<file path="config.mk">
export PLATFORM = asap7
export DESIGN_NAME = beta_dmem_port_flat
export DESIGN_NICKNAME = d
export VERILOG_FILES = /design/src/rtl/beta_dmem_port_if.sv /design/src/rtl/beta_dmem_port.sv /design/src/flat_wrapper.sv
export SDC_FILE = /design/constraint.sdc
export NUM_CORES = 1
export LEC_CHECK = 0
export ABC_AREA = 1
export ABC_CLOCK_PERIOD_IN_PS = 205
export BUFFER_PORTS_ARGS = -buffer_cell BUFx4_ASAP7_75t_R
export CAP_MARGIN = 15
export CORE_UTILIZATION = 54
export CORNER = BC
export DETAILED_ROUTE_END_ITERATION = 8
export GPL_ROUTABILITY_DRIVEN = 0
export PLACE_DENSITY = 0.79
export SLEW_MARGIN = 5
export SYNTH_ARGS = -nofsm -noshare
export SYNTH_HDL_FRONTEND = slang
export SYNTH_SLANG_ARGS = --single-unit
export TNS_END_PERCENT = 30
</file>
<file path="constraint.sdc">
# times in ps, capacitances in fF
create_clock -name clk -period 205 [get_ports clk]
set_clock_uncertainty 10 [all_clocks]
set_input_delay 30.75 -clock clk [delete_from_list [all_inputs] [get_ports clk]]
set_output_delay 30.75 -clock clk [all_outputs]
set_load 1 [all_outputs]
</file>
<file path="src/rtl/beta_dmem_port_if.sv">
// Bundles the Beta core LD/ST signals and the handshaked data-memory bus.
// master = the port block, slave = core + memory side driving it.
`timescale 1ns/1ps
interface beta_dmem_port_if #(
    parameter int DW = 32,
    parameter int AW = 32
);
    logic [AW-1:0] Adr;
    logic [DW-1:0] WD;
    logic          MOE;
    logic          MWR;
    logic [DW-1:0] RD;
    logic          STALL;

    logic          mem_req;
    logic          mem_we;
    logic [AW-1:0] mem_addr;
    logic [DW-1:0] mem_wdata;
    logic [DW-1:0] mem_rdata;
    logic          mem_ack;

    modport master (
        input  Adr, WD, MOE, MWR, mem_rdata, mem_ack,
        output RD, STALL, mem_req, mem_we, mem_addr, mem_wdata
    );

    modport slave (
        output Adr, WD, MOE, MWR, mem_rdata, mem_ack,
        input  RD, STALL, mem_req, mem_we, mem_addr, mem_wdata
    );
endinterface

</file>
<file path="src/rtl/beta_dmem_port.sv">
// Beta data-memory port: store buffer, stalling loads, bus-timeout watchdog.
// Define BETA_DMEM_STORE_FWD_EN to enable store-to-load forwarding from the buffer.
`timescale 1ns/1ps
module beta_dmem_port #(
    parameter int DW       = 32,
    parameter int AW       = 32,
    parameter int SB_DEPTH = 4,
    parameter int TIMEOUT  = 255,
    localparam int PW      = $clog2(SB_DEPTH),
    localparam int CW      = PW + 1,
    localparam int TW      = $clog2(TIMEOUT + 1)
) (
    input  logic                 clk,
    input  logic                 RESET_N,
    beta_dmem_port_if.master     bus,
    output logic [CW-1:0]        sb_count,
    output logic                 err
);
    typedef enum logic [1:0] {IDLE, SREQ, LREQ, LDONE} state_t;

    state_t        state_q, state_d;
    logic [AW-1:0] sb_addr_q [SB_DEPTH];
    logic [DW-1:0] sb_data_q [SB_DEPTH];
    logic [PW-1:0] wr_ptr_q, rd_ptr_q;
    logic [CW-1:0] cnt_q, cnt_d;
    logic          req_q, req_d, we_q, we_d;
    logic [AW-1:0] addr_q, addr_d;
    logic [DW-1:0] wdata_q, wdata_d;
    logic [DW-1:0] rd_q, rd_d;
    logic          err_q, err_d;
    logic [TW-1:0] tmo_q, tmo_d;
    logic          st_done_q, st_done_d;

    logic full, empty, mwr_eff, push, pop, ld_elig, timeout, stall, fwd_hit;

    assign full    = (cnt_q == CW'(SB_DEPTH));
    assign empty   = (cnt_q == '0);
    // A store already taken during a combined LD+ST must not be enqueued again
    // while the core keeps MWR held for the load half.
    assign mwr_eff = bus.MWR && !st_done_q;
    assign push    = mwr_eff && !full;
    assign timeout = (tmo_q == TW'(TIMEOUT - 1));

`ifdef BETA_DMEM_STORE_FWD_EN
    logic          match_any;
    logic [DW-1:0] fwd_data;

    // Scan oldest to youngest so the last match wins.
    always_comb begin
        match_any = 1'b0;
        fwd_data  = '0;
        for (int i = 0; i < SB_DEPTH; i++) begin
            if (CW'(i) < cnt_q && sb_addr_q[rd_ptr_q + PW'(i)] == bus.Adr) begin
                match_any = 1'b1;
                fwd_data  = sb_data_q[rd_ptr_q + PW'(i)];
            end
        end
    end

    assign fwd_hit = match_any && bus.MOE && !mwr_eff;
    assign ld_elig = bus.MOE && !mwr_eff && !fwd_hit && (state_q == IDLE);
    assign bus.RD  = fwd_hit ? fwd_data : rd_q;
`else
    assign fwd_hit = 1'b0;
    assign ld_elig = bus.MOE && !mwr_eff && empty && (state_q == IDLE);
    assign bus.RD  = rd_q;
`endif

    always_comb begin
        stall = 1'b0;
        if (mwr_eff)
            stall = full || bus.MOE;
        else if (bus.MOE)
            stall = !((state_q == LDONE) || fwd_hit);
    end

    always_comb begin
        st_done_d = st_done_q;
        if (push && bus.MOE)
            st_done_d = 1'b1;
        else if (!stall)
            st_done_d = 1'b0;
    end

    always_comb begin
        state_d = state_q;
        req_d   = req_q;
        we_d    = we_q;
        addr_d  = addr_q;
        wdata_d = wdata_q;
        rd_d    = rd_q;
        err_d   = err_q;
        tmo_d   = tmo_q;
        pop     = 1'b0;
        case (state_q)
            IDLE: begin
                if (ld_elig) begin
                    state_d = LREQ;
                    req_d   = 1'b1;
                    we_d    = 1'b0;
                    addr_d  = bus.Adr;
                    tmo_d   = '0;
                end else if (!empty) begin
                    state_d = SREQ;
                    req_d   = 1'b1;
                    we_d    = 1'b1;
                    addr_d  = sb_addr_q[rd_ptr_q];
                    wdata_d = sb_data_q[rd_ptr_q];
                    tmo_d   = '0;
                end
            end
            SREQ: begin
                if (bus.mem_ack || timeout) begin
                    pop     = 1'b1;
                    state_d = IDLE;
                    req_d   = 1'b0;
                    we_d    = 1'b0;
                    if (!bus.mem_ack)
                        err_d = 1'b1;
                end else begin
                    tmo_d = tmo_q + TW'(1);
                end
            end
            LREQ: begin
                if (bus.mem_ack) begin
                    rd_d    = bus.mem_rdata;
                    state_d = LDONE;
                    req_d   = 1'b0;
                end else if (timeout) begin
                    rd_d    = '0;
                    err_d   = 1'b1;
                    state_d = LDONE;
                    req_d   = 1'b0;
                end else begin
                    tmo_d = tmo_q + TW'(1);
                end
            end
            LDONE: state_d = IDLE;
            default: state_d = IDLE;
        endcase
    end

    always_comb begin
        cnt_d = cnt_q;
        case ({push, pop})
            2'b10:   cnt_d = cnt_q + CW'(1);
            2'b01:   cnt_d = cnt_q - CW'(1);
            default: cnt_d = cnt_q;
        endcase
    end

    always_ff @(posedge clk or negedge RESET_N) begin
        if (!RESET_N) begin
            state_q   <= IDLE;
            wr_ptr_q  <= '0;
            rd_ptr_q  <= '0;
            cnt_q     <= '0;
            req_q     <= 1'b0;
            we_q      <= 1'b0;
            addr_q    <= '0;
            wdata_q   <= '0;
            rd_q      <= '0;
            err_q     <= 1'b0;
            tmo_q     <= '0;
            st_done_q <= 1'b0;
        end else begin
            state_q   <= state_d;
            cnt_q     <= cnt_d;
            req_q     <= req_d;
            we_q      <= we_d;
            addr_q    <= addr_d;
            wdata_q   <= wdata_d;
            rd_q      <= rd_d;
            err_q     <= err_d;
            tmo_q     <= tmo_d;
            st_done_q <= st_done_d;
            if (push)
                wr_ptr_q <= wr_ptr_q + PW'(1);
            if (pop)
                rd_ptr_q <= rd_ptr_q + PW'(1);
        end
    end

    // Buffer storage needs no reset; occupancy is tracked by cnt_q.
    always_ff @(posedge clk) begin
        if (push) begin
            sb_addr_q[wr_ptr_q] <= bus.Adr;
            sb_data_q[wr_ptr_q] <= bus.WD;
        end
    end

    assign bus.STALL     = stall;
    assign bus.mem_req   = req_q;
    assign bus.mem_we    = we_q;
    assign bus.mem_addr  = addr_q;
    assign bus.mem_wdata = wdata_q;
    assign sb_count      = cnt_q;
    assign err           = err_q;
endmodule

</file>
<file path="src/flat_wrapper.sv">
// flat-port wrapper written by rule: the top's interface ports become plain ports
module beta_dmem_port_flat 
#(
    parameter int DW       = 32,
    parameter int AW       = 32,
    parameter int SB_DEPTH = 4,
    parameter int TIMEOUT  = 255,
    localparam int PW      = $clog2(SB_DEPTH),
    localparam int CW      = PW + 1,
    localparam int TW      = $clog2(TIMEOUT + 1)
)
  (clk, RESET_N, sb_count, err, bus_Adr, bus_WD, bus_MOE, bus_MWR, bus_mem_rdata, bus_mem_ack, bus_RD, bus_STALL, bus_mem_req, bus_mem_we, bus_mem_addr, bus_mem_wdata);
  beta_dmem_port_if #(.DW(DW), .AW(AW)) bus_i ();
  input  logic clk;
  input  logic RESET_N;
  output logic [CW-1:0] sb_count;
  output logic err;
  input wire logic [$bits(bus_i.Adr)-1:0] bus_Adr;
  input wire logic [$bits(bus_i.WD)-1:0] bus_WD;
  input wire logic [$bits(bus_i.MOE)-1:0] bus_MOE;
  input wire logic [$bits(bus_i.MWR)-1:0] bus_MWR;
  input wire logic [$bits(bus_i.mem_rdata)-1:0] bus_mem_rdata;
  input wire logic [$bits(bus_i.mem_ack)-1:0] bus_mem_ack;
  output wire logic [$bits(bus_i.RD)-1:0] bus_RD;
  output wire logic [$bits(bus_i.STALL)-1:0] bus_STALL;
  output wire logic [$bits(bus_i.mem_req)-1:0] bus_mem_req;
  output wire logic [$bits(bus_i.mem_we)-1:0] bus_mem_we;
  output wire logic [$bits(bus_i.mem_addr)-1:0] bus_mem_addr;
  output wire logic [$bits(bus_i.mem_wdata)-1:0] bus_mem_wdata;
  assign bus_i.Adr = bus_Adr;
  assign bus_i.WD = bus_WD;
  assign bus_i.MOE = bus_MOE;
  assign bus_i.MWR = bus_MWR;
  assign bus_i.mem_rdata = bus_mem_rdata;
  assign bus_i.mem_ack = bus_mem_ack;
  assign bus_RD = bus_i.RD;
  assign bus_STALL = bus_i.STALL;
  assign bus_mem_req = bus_i.mem_req;
  assign bus_mem_we = bus_i.mem_we;
  assign bus_mem_addr = bus_i.mem_addr;
  assign bus_mem_wdata = bus_i.mem_wdata;
  beta_dmem_port #(.DW(DW), .AW(AW), .SB_DEPTH(SB_DEPTH), .TIMEOUT(TIMEOUT)) u_core (.clk(clk), .RESET_N(RESET_N), .bus(bus_i), .sb_count(sb_count), .err(err));
endmodule
</file>
* Word level (Yosys, flattened, before mapping)
Memory sizes are Yosys's and may differ from the RTL's. A register that Yosys moved wholly into a read port is not among the register bits.
Index checks and enable logic that the tools add are counted.
** Cells by class
- Add/sub/neg operators :: 5
- Equality and inequality tests :: 17
- Multiplexer cells :: 38
- Bitwise operators :: 2
- Reductions and logical operators :: 28
** Operators by type and width (count)
- $mux 32 :: 4
- $mux 8 :: 5
- $pmux 8 s3 :: 1
- $mux 1 :: 18
- $ne 2x2->1 const B :: 6
- $mux 2 :: 5
- $reduce_and 5->1 :: 2
- $reduce_and 3->1 :: 3
- $add 8x1->8 const B :: 1
- $eq 8x8->1 const B :: 1
- $pmux 2 s4 :: 1
- $reduce_bool 2->1 :: 4
- $eq 2x2->1 const B :: 3
- $logic_and 1x1->1 :: 6
- $pmux 3 s2 :: 1
- $logic_not 1->1 :: 5
- $add 2x1->2 const B :: 2
- $eq 2x1->1 const B :: 2
- $ne 2x1->1 const B :: 2
- $pmux 1 s2 :: 2
- $reduce_and 2->1 :: 2
- $reduce_and 4->1 :: 1
- $add 3x1->3 const B :: 1
- $eq 3x3->1 const B :: 1
- other kinds (9) :: 11
** Storage, ports and cells
- Bits in registers :: 85
- Bits in writable memories :: 256
- Bits of input ports :: 101
- Output and inout bits :: 103
- Logic and storage cells :: 103
- Memories :: 2
** Memory list
- u_core.sb_addr_q :: depth 4, width 32, rd ports 1, clocked after memory_dff 0, write ports 1, line beta_dmem_port.sv:22 : logic [AW-1:0] sb_addr_q [SB_DEPTH];
- u_core.sb_data_q :: depth 4, width 32, rd ports 1, clocked after memory_dff 1, write ports 1, line beta_dmem_port.sv:23 : logic [DW-1:0] sb_data_q [SB_DEPTH];

* Logic depth before layout (Yosys ltp)
- Depth in word-level cells :: 8
- Gate-level depth with buffers :: 9
- Depth with buffers taken out :: 9

* Worst setup path before layout
OpenSTA, ideal clock, no wires.
- Path type :: register -> register
- Start :: register u_core.cnt_q[0], in the netlist u_core.sb_count[0]
- End :: memory u_core.sb_addr_q[3][25]
- Setup time :: 15.1 ps
- Arrival :: 202.1 ps
- Required time :: 179.9 ps
- Path slack :: -22.2 ps
- Cell stages (with the launch flop) :: 10
- Path buffers :: 2
- Period minus slack after synthesis :: 227.2 ps
- Cell sequence :: DFFASRHQNx1 > AND2x4 > NAND2x1 > NAND2x2 > NOR2x2 > NAND2x1 > BUFx3 > BUFx2 > NAND2x1 > OA21x2
** On the way
- Longest elaborated chain between the ends :: 5
** RTL lines
- start: declaration :: line beta_dmem_port.sv:25 : logic [CW-1:0] cnt_q, cnt_d;
- start signal: assignment :: line beta_dmem_port.sv:168 : cnt_q <= cnt_d;
- $eq 3x3->1 :: line beta_dmem_port.sv:36 : assign full = (cnt_q == CW'(SB_DEPTH));
- $logic_not 1->1 :: line beta_dmem_port.sv:41 : assign push = mwr_eff && !full;
- $logic_and 1x1->1 :: line beta_dmem_port.sv:41
- $mux 1 :: line beta_dmem_port.sv:186 : if (push) begin
- $mux 1 (implied by the code) :: line beta_dmem_port.sv:187 : sb_addr_q[wr_ptr_q] <= bus.Adr;
- end: declaration :: line beta_dmem_port.sv:22
No other way between the ends.

* Final worst setup path
- Start :: register u_core.cnt_q[1], in the netlist u_core.sb_count[1]
- End :: register u_core.addr_q[3], in the netlist u_core.bus.mem_addr[3]
** On the way
- Longest elaborated chain between the ends :: 5
- Elaborated cells on any way between the ends :: 6
- Classes of those cells :: eq/ne (1); mux (1); reduce/logical (4)
** RTL lines
- $logic_not 3->1 (*) :: line beta_dmem_port.sv:37 : assign empty = (cnt_q == '0);
- $logic_and 1x1->1 (2 in a row) :: line beta_dmem_port.sv:65 : assign ld_elig = bus.MOE && !mwr_eff && empty && (state_q == IDLE);
- $ne 2x2->1 (no line)
- $reduce_and 2->1 (no line)
- end signal: assignment :: line beta_dmem_port.sv:171 : addr_q <= addr_d;
- end: declaration :: line beta_dmem_port.sv:27 : logic [AW-1:0] addr_q, addr_d;
Mark *: on every way between the ends. The rest lies on a longest branch, timed or not.
A chain may end at the register's enable or synchronous reset.

==> summary.md <==
| Metric | Value |
|---|---|
| Status | `finished, violations left` |
| Violated checks | `negative setup slack` |
| Share of layout cells above drive strength 1 | `0.3932` |
| Total die area | `560.4 µm²` |
| Clk Latency, worst-skew pair | `72 ps` |
| Routed vias | `19,202` |
| Vias per inst | `6.990` |
| Inst Count DP | `2,436` |
| Largest net degree at the start of global routing | `82` |
| Crit path launch | `u_core.sb_count[1]` |
| FP Rows | `79` |
| Reg2Reg Depth | `8` |
| Synthesis-stage register bit count | `373` |
| Commonest non-fill, non-tap cell in the layout | `INVx1` |
| Buf/Inv on CP | `3` |
| Chip width | `23.67 µm` |
| Mapped Avg Cell Area | `0.1284 µm²` |
| Worst path most repeated cell | `BUFx6f` |
| Pwr dens | `49,920 nW/µm²` |
| Max Freq | `4145 MHz` |
| Die height | `23.67 µm` |
| Max Cap Viol | `0` |
| CTS root buffer | `BUFx8` |
| Highest-count cells in the layout ignoring fill and taps | `INVx1, OA21x2, DFFHQNx1` |
| Highest layer used for signal routing | `M5` |
| Worst flop-to-flop path endpoint | `u_core.bus.mem_addr[3]` |
| Leakage power | `200.4 nW` |
| # fillers | `2,123` |
| Hold Path Class | `input port to register` |
| Cell variety after synth | `30` |
| HPWL Detailed | `3.652 mm` |
| Kind of critical path | `register to register` |
| Seq/Total Area, Yosys | `0.4692` |
| Synthesis Warnings | `1` |
| Placed Instance Area | `288.9 µm²` |
| Worst IR Drop VDD | `23.27 mV` |
| RSZ-0062 raised after global routing | `yes` |
| Starting Density | `0.5505` |
| M3 wire length | `2.887 mm` |
| Register area | `119.0 µm²` |
| Worst-margin pin slew | `186.6 ps` |
| ANT cells | `0` |
| WL final | `5.736 mm` |
| H-Tree Depth | `1` |
| Post-layout util | `0.7067` |
| Hold Startpoint | `bus_WD[13]` |
| Setup Viol. Count Final | `252` |
| # IOs | `204` |
| Vias in the first global route | `17,488` |
| Cell Count, Final, Fillers Out | `2,747` |
| Hold Path Stages | `5` |
| CORE AREA | `460.7 µm²` |
| Mapped Area | `253.6 µm²` |
| Synth top area share | `0.2943` |
| Clk sink count | `373` |
| Final Max Tran Viols | `0` |
| First-pass GRT wire length | `8.713 mm` |
| Total DRC errors in the routed layout | `0` |
| Synth area leader | `DFFHQNx1` |
| Crit path capture type | `register` |
| Reg2reg start | `u_core.sb_count[1]` |
| Critical path's largest stage delay | `46 ps` |
| CTS clk-pin slew, worst paths | `16 ps` |
| Syn Inst Count | `1,975` |
| DRT M2 WL | `2.085 mm` |
| Top cells by area, synth | `DFFHQNx1, DFFASRHQNx1, OA21x2` |
| Critical path peak fanout | `32` |
| CTS tree | `built` |
| Area Overhead vs Synth | `28.37%` |
| TritonRoute pass-1 iters | `4` |
| R2R Setup Slk | `-36 ps` |
| Global Route Usage Sum | `0.1169` |
| GRT Residual Overflow | `0` |
| Final ANT Viol Nets | `0` |
| CP startpoint kind | `register` |
| Slowest-stage cell, CP | `DFFASRHQNx1` |
| CP arrival | `292 ps` |
| Worst slew margin | `0.4170` |
| Fin crit share | `1.177` |
| DR WL/cell | `2.088 µm` |
| Routed wl M4 | `603 µm` |
| Critical-path cell list | `AND2x4 > BUFx6f > NAND2x2 > OR4x1 > BUFx6f > BUFx6f > OAI21x1 > OAI21x1` |
| Final nets | `2,677` |
| Clk buf depth | `3` |
| Total CTS buffers | `20` |
| Largest delay share family, worst path | `simple AND/OR/NAND/NOR gates` |
| Multi-input gate area | `115.4 µm²` |
| WP data required | `256 ps` |
| Worst setup margin | `-36.28 ps` |
| Final min period | `241.3 ps` |
| Hold endpoint | `u_core.sb_data_q[2][13]` |
| DRT iter0 DRCs | `429` |
| Port Buffers | `203` |
| Final instance area | `325.6 µm²` |
| Fin. Hold Viols | `0` |
==> flip-flops by register name, indices dropped and copies added, names as in the netlist <==
name                  count
u_core.err                1
u_core.bus.mem_we         1
u_core.sb_addr_q        128
u_core.sb_count           3
u_core.sb_data_q        128
u_core.wr_ptr_q           2
u_core.bus.mem_req        1
u_core.bus.RD            32
u_core.bus.mem_wdata     32
u_core.st_done_q          1
u_core.state_q            2
u_core.tmo_q              8
u_core.rd_ptr_q           2
u_core.bus.mem_addr      32
==> final cells by class <==
class,count,area share
sequential,373,0.3655
inverter,304,0.04182
timing repair buffer,592,0.1840
multi-input combinational,1168,0.3544
tie,117,0.01572
clock buffer,30,0.02243
clock inverter,5,0.001970
tap,158,0.01415
==> power by group <==
group / switching [W] / total [W] / internal (W)
clock network: 0.000962 / 0.00196 / 0.000996
logic: 0.00417 / 0.00871 / 0.00454
registers: 0.000652 / 0.00558 / 0.00493
==> worst max path at each step <==
stage / end / slack, ps / cells past startpoint
2_1_floorplan: u_core.sb_count[0] / -13 / 7
3_3_place_gp: u_core.sb_data_q[1][14] / -4 / 8
3_5_place_dp: u_core.sb_data_q[1][22] / -7 / 8
4_1_cts: bus_STALL / -25 / 6
5_1_grt: u_core.bus.mem_addr[11] / -37 / 8
6_report: u_core.bus.mem_addr[3] / -36 / 8
==> worst register-to-register path: cells and delay by family, from the launching register on <==
family                 cells  stage delay (ps)
AOI/OAI and AO/OA          2               63
DFF                        1               46
and+or+nand+nor            3               59
buffers and inverters      3               53
==> cells by family (layout without fill, tap and decap cells) <==
family | Yosys count | count (layout) | synth area share
buf+inv | 435 | 931 | 0.09214
compound gates | 620 | 620 | 0.2449
simple gates | 535 | 537 | 0.1866
other cells | 1 | 117 | 0.0001724
xor+xnor | 11 | 11 | 0.006955
flops | 373 | 373 | 0.4692
==> timing repair <==
| item | 4_1_cts | 5_1_grt |
|---|---|---|
| setup buffers | 13 | 17 |
| cloned | 5 | 15 |
| pin swaps | 6 | 15 |
| endpoints found under the hold margin | 357 | 13 |
| setup endpoints to repair | 115 | 270 |
| hold buffers | 217 | 10 |
| resized for setup | 47 | 112 |
==> cells in the mapped netlist, drive strengths merged <==
master,instances
INV,304
NAND2,284
OA21,276
DFFHQN,256
AO21,212
NOR2,171
BUF,131
DFFASRHQN,117
OAI21,81
AND3,66
AO32,32
OA211,14
AND2,8
XOR2,8
AOI21,4
XNOR2,3
NAND3,2
OR4,2
AND4,1
AO22,1
OR3,1
TIEHI,1
==> metrics by stage <==
step,setup TNS (ps),hold slack [ps],setup WS [ps],total power [W]
floorplan,-2041,3.847,-13.38,0.01183
detailed placement,-314.0,28.74,-6.574,0.01346
global route,-3956,0.2015,-37.04,0.01673
CTS,-644.5,0.02475,-24.94,0.01581
finish,-2956,0.6800,-36.28,0.01625
global placement,-130.1,27.48,-3.826,0.01335
==> layer usage <==
| metal | GRT usage | vias up |
|---|---|---|
| M7 | 0 | - |
| M6 | 0 | 0 |
| M5 | 0.01942 | 0 |
| M4 | 0.02171 | 153 |
| M3 | 0.2498 | 1245 |
| M2 | 0.2770 | 10443 |
| M1 | - | 7361 |
(Power assumes the default switching activity.)
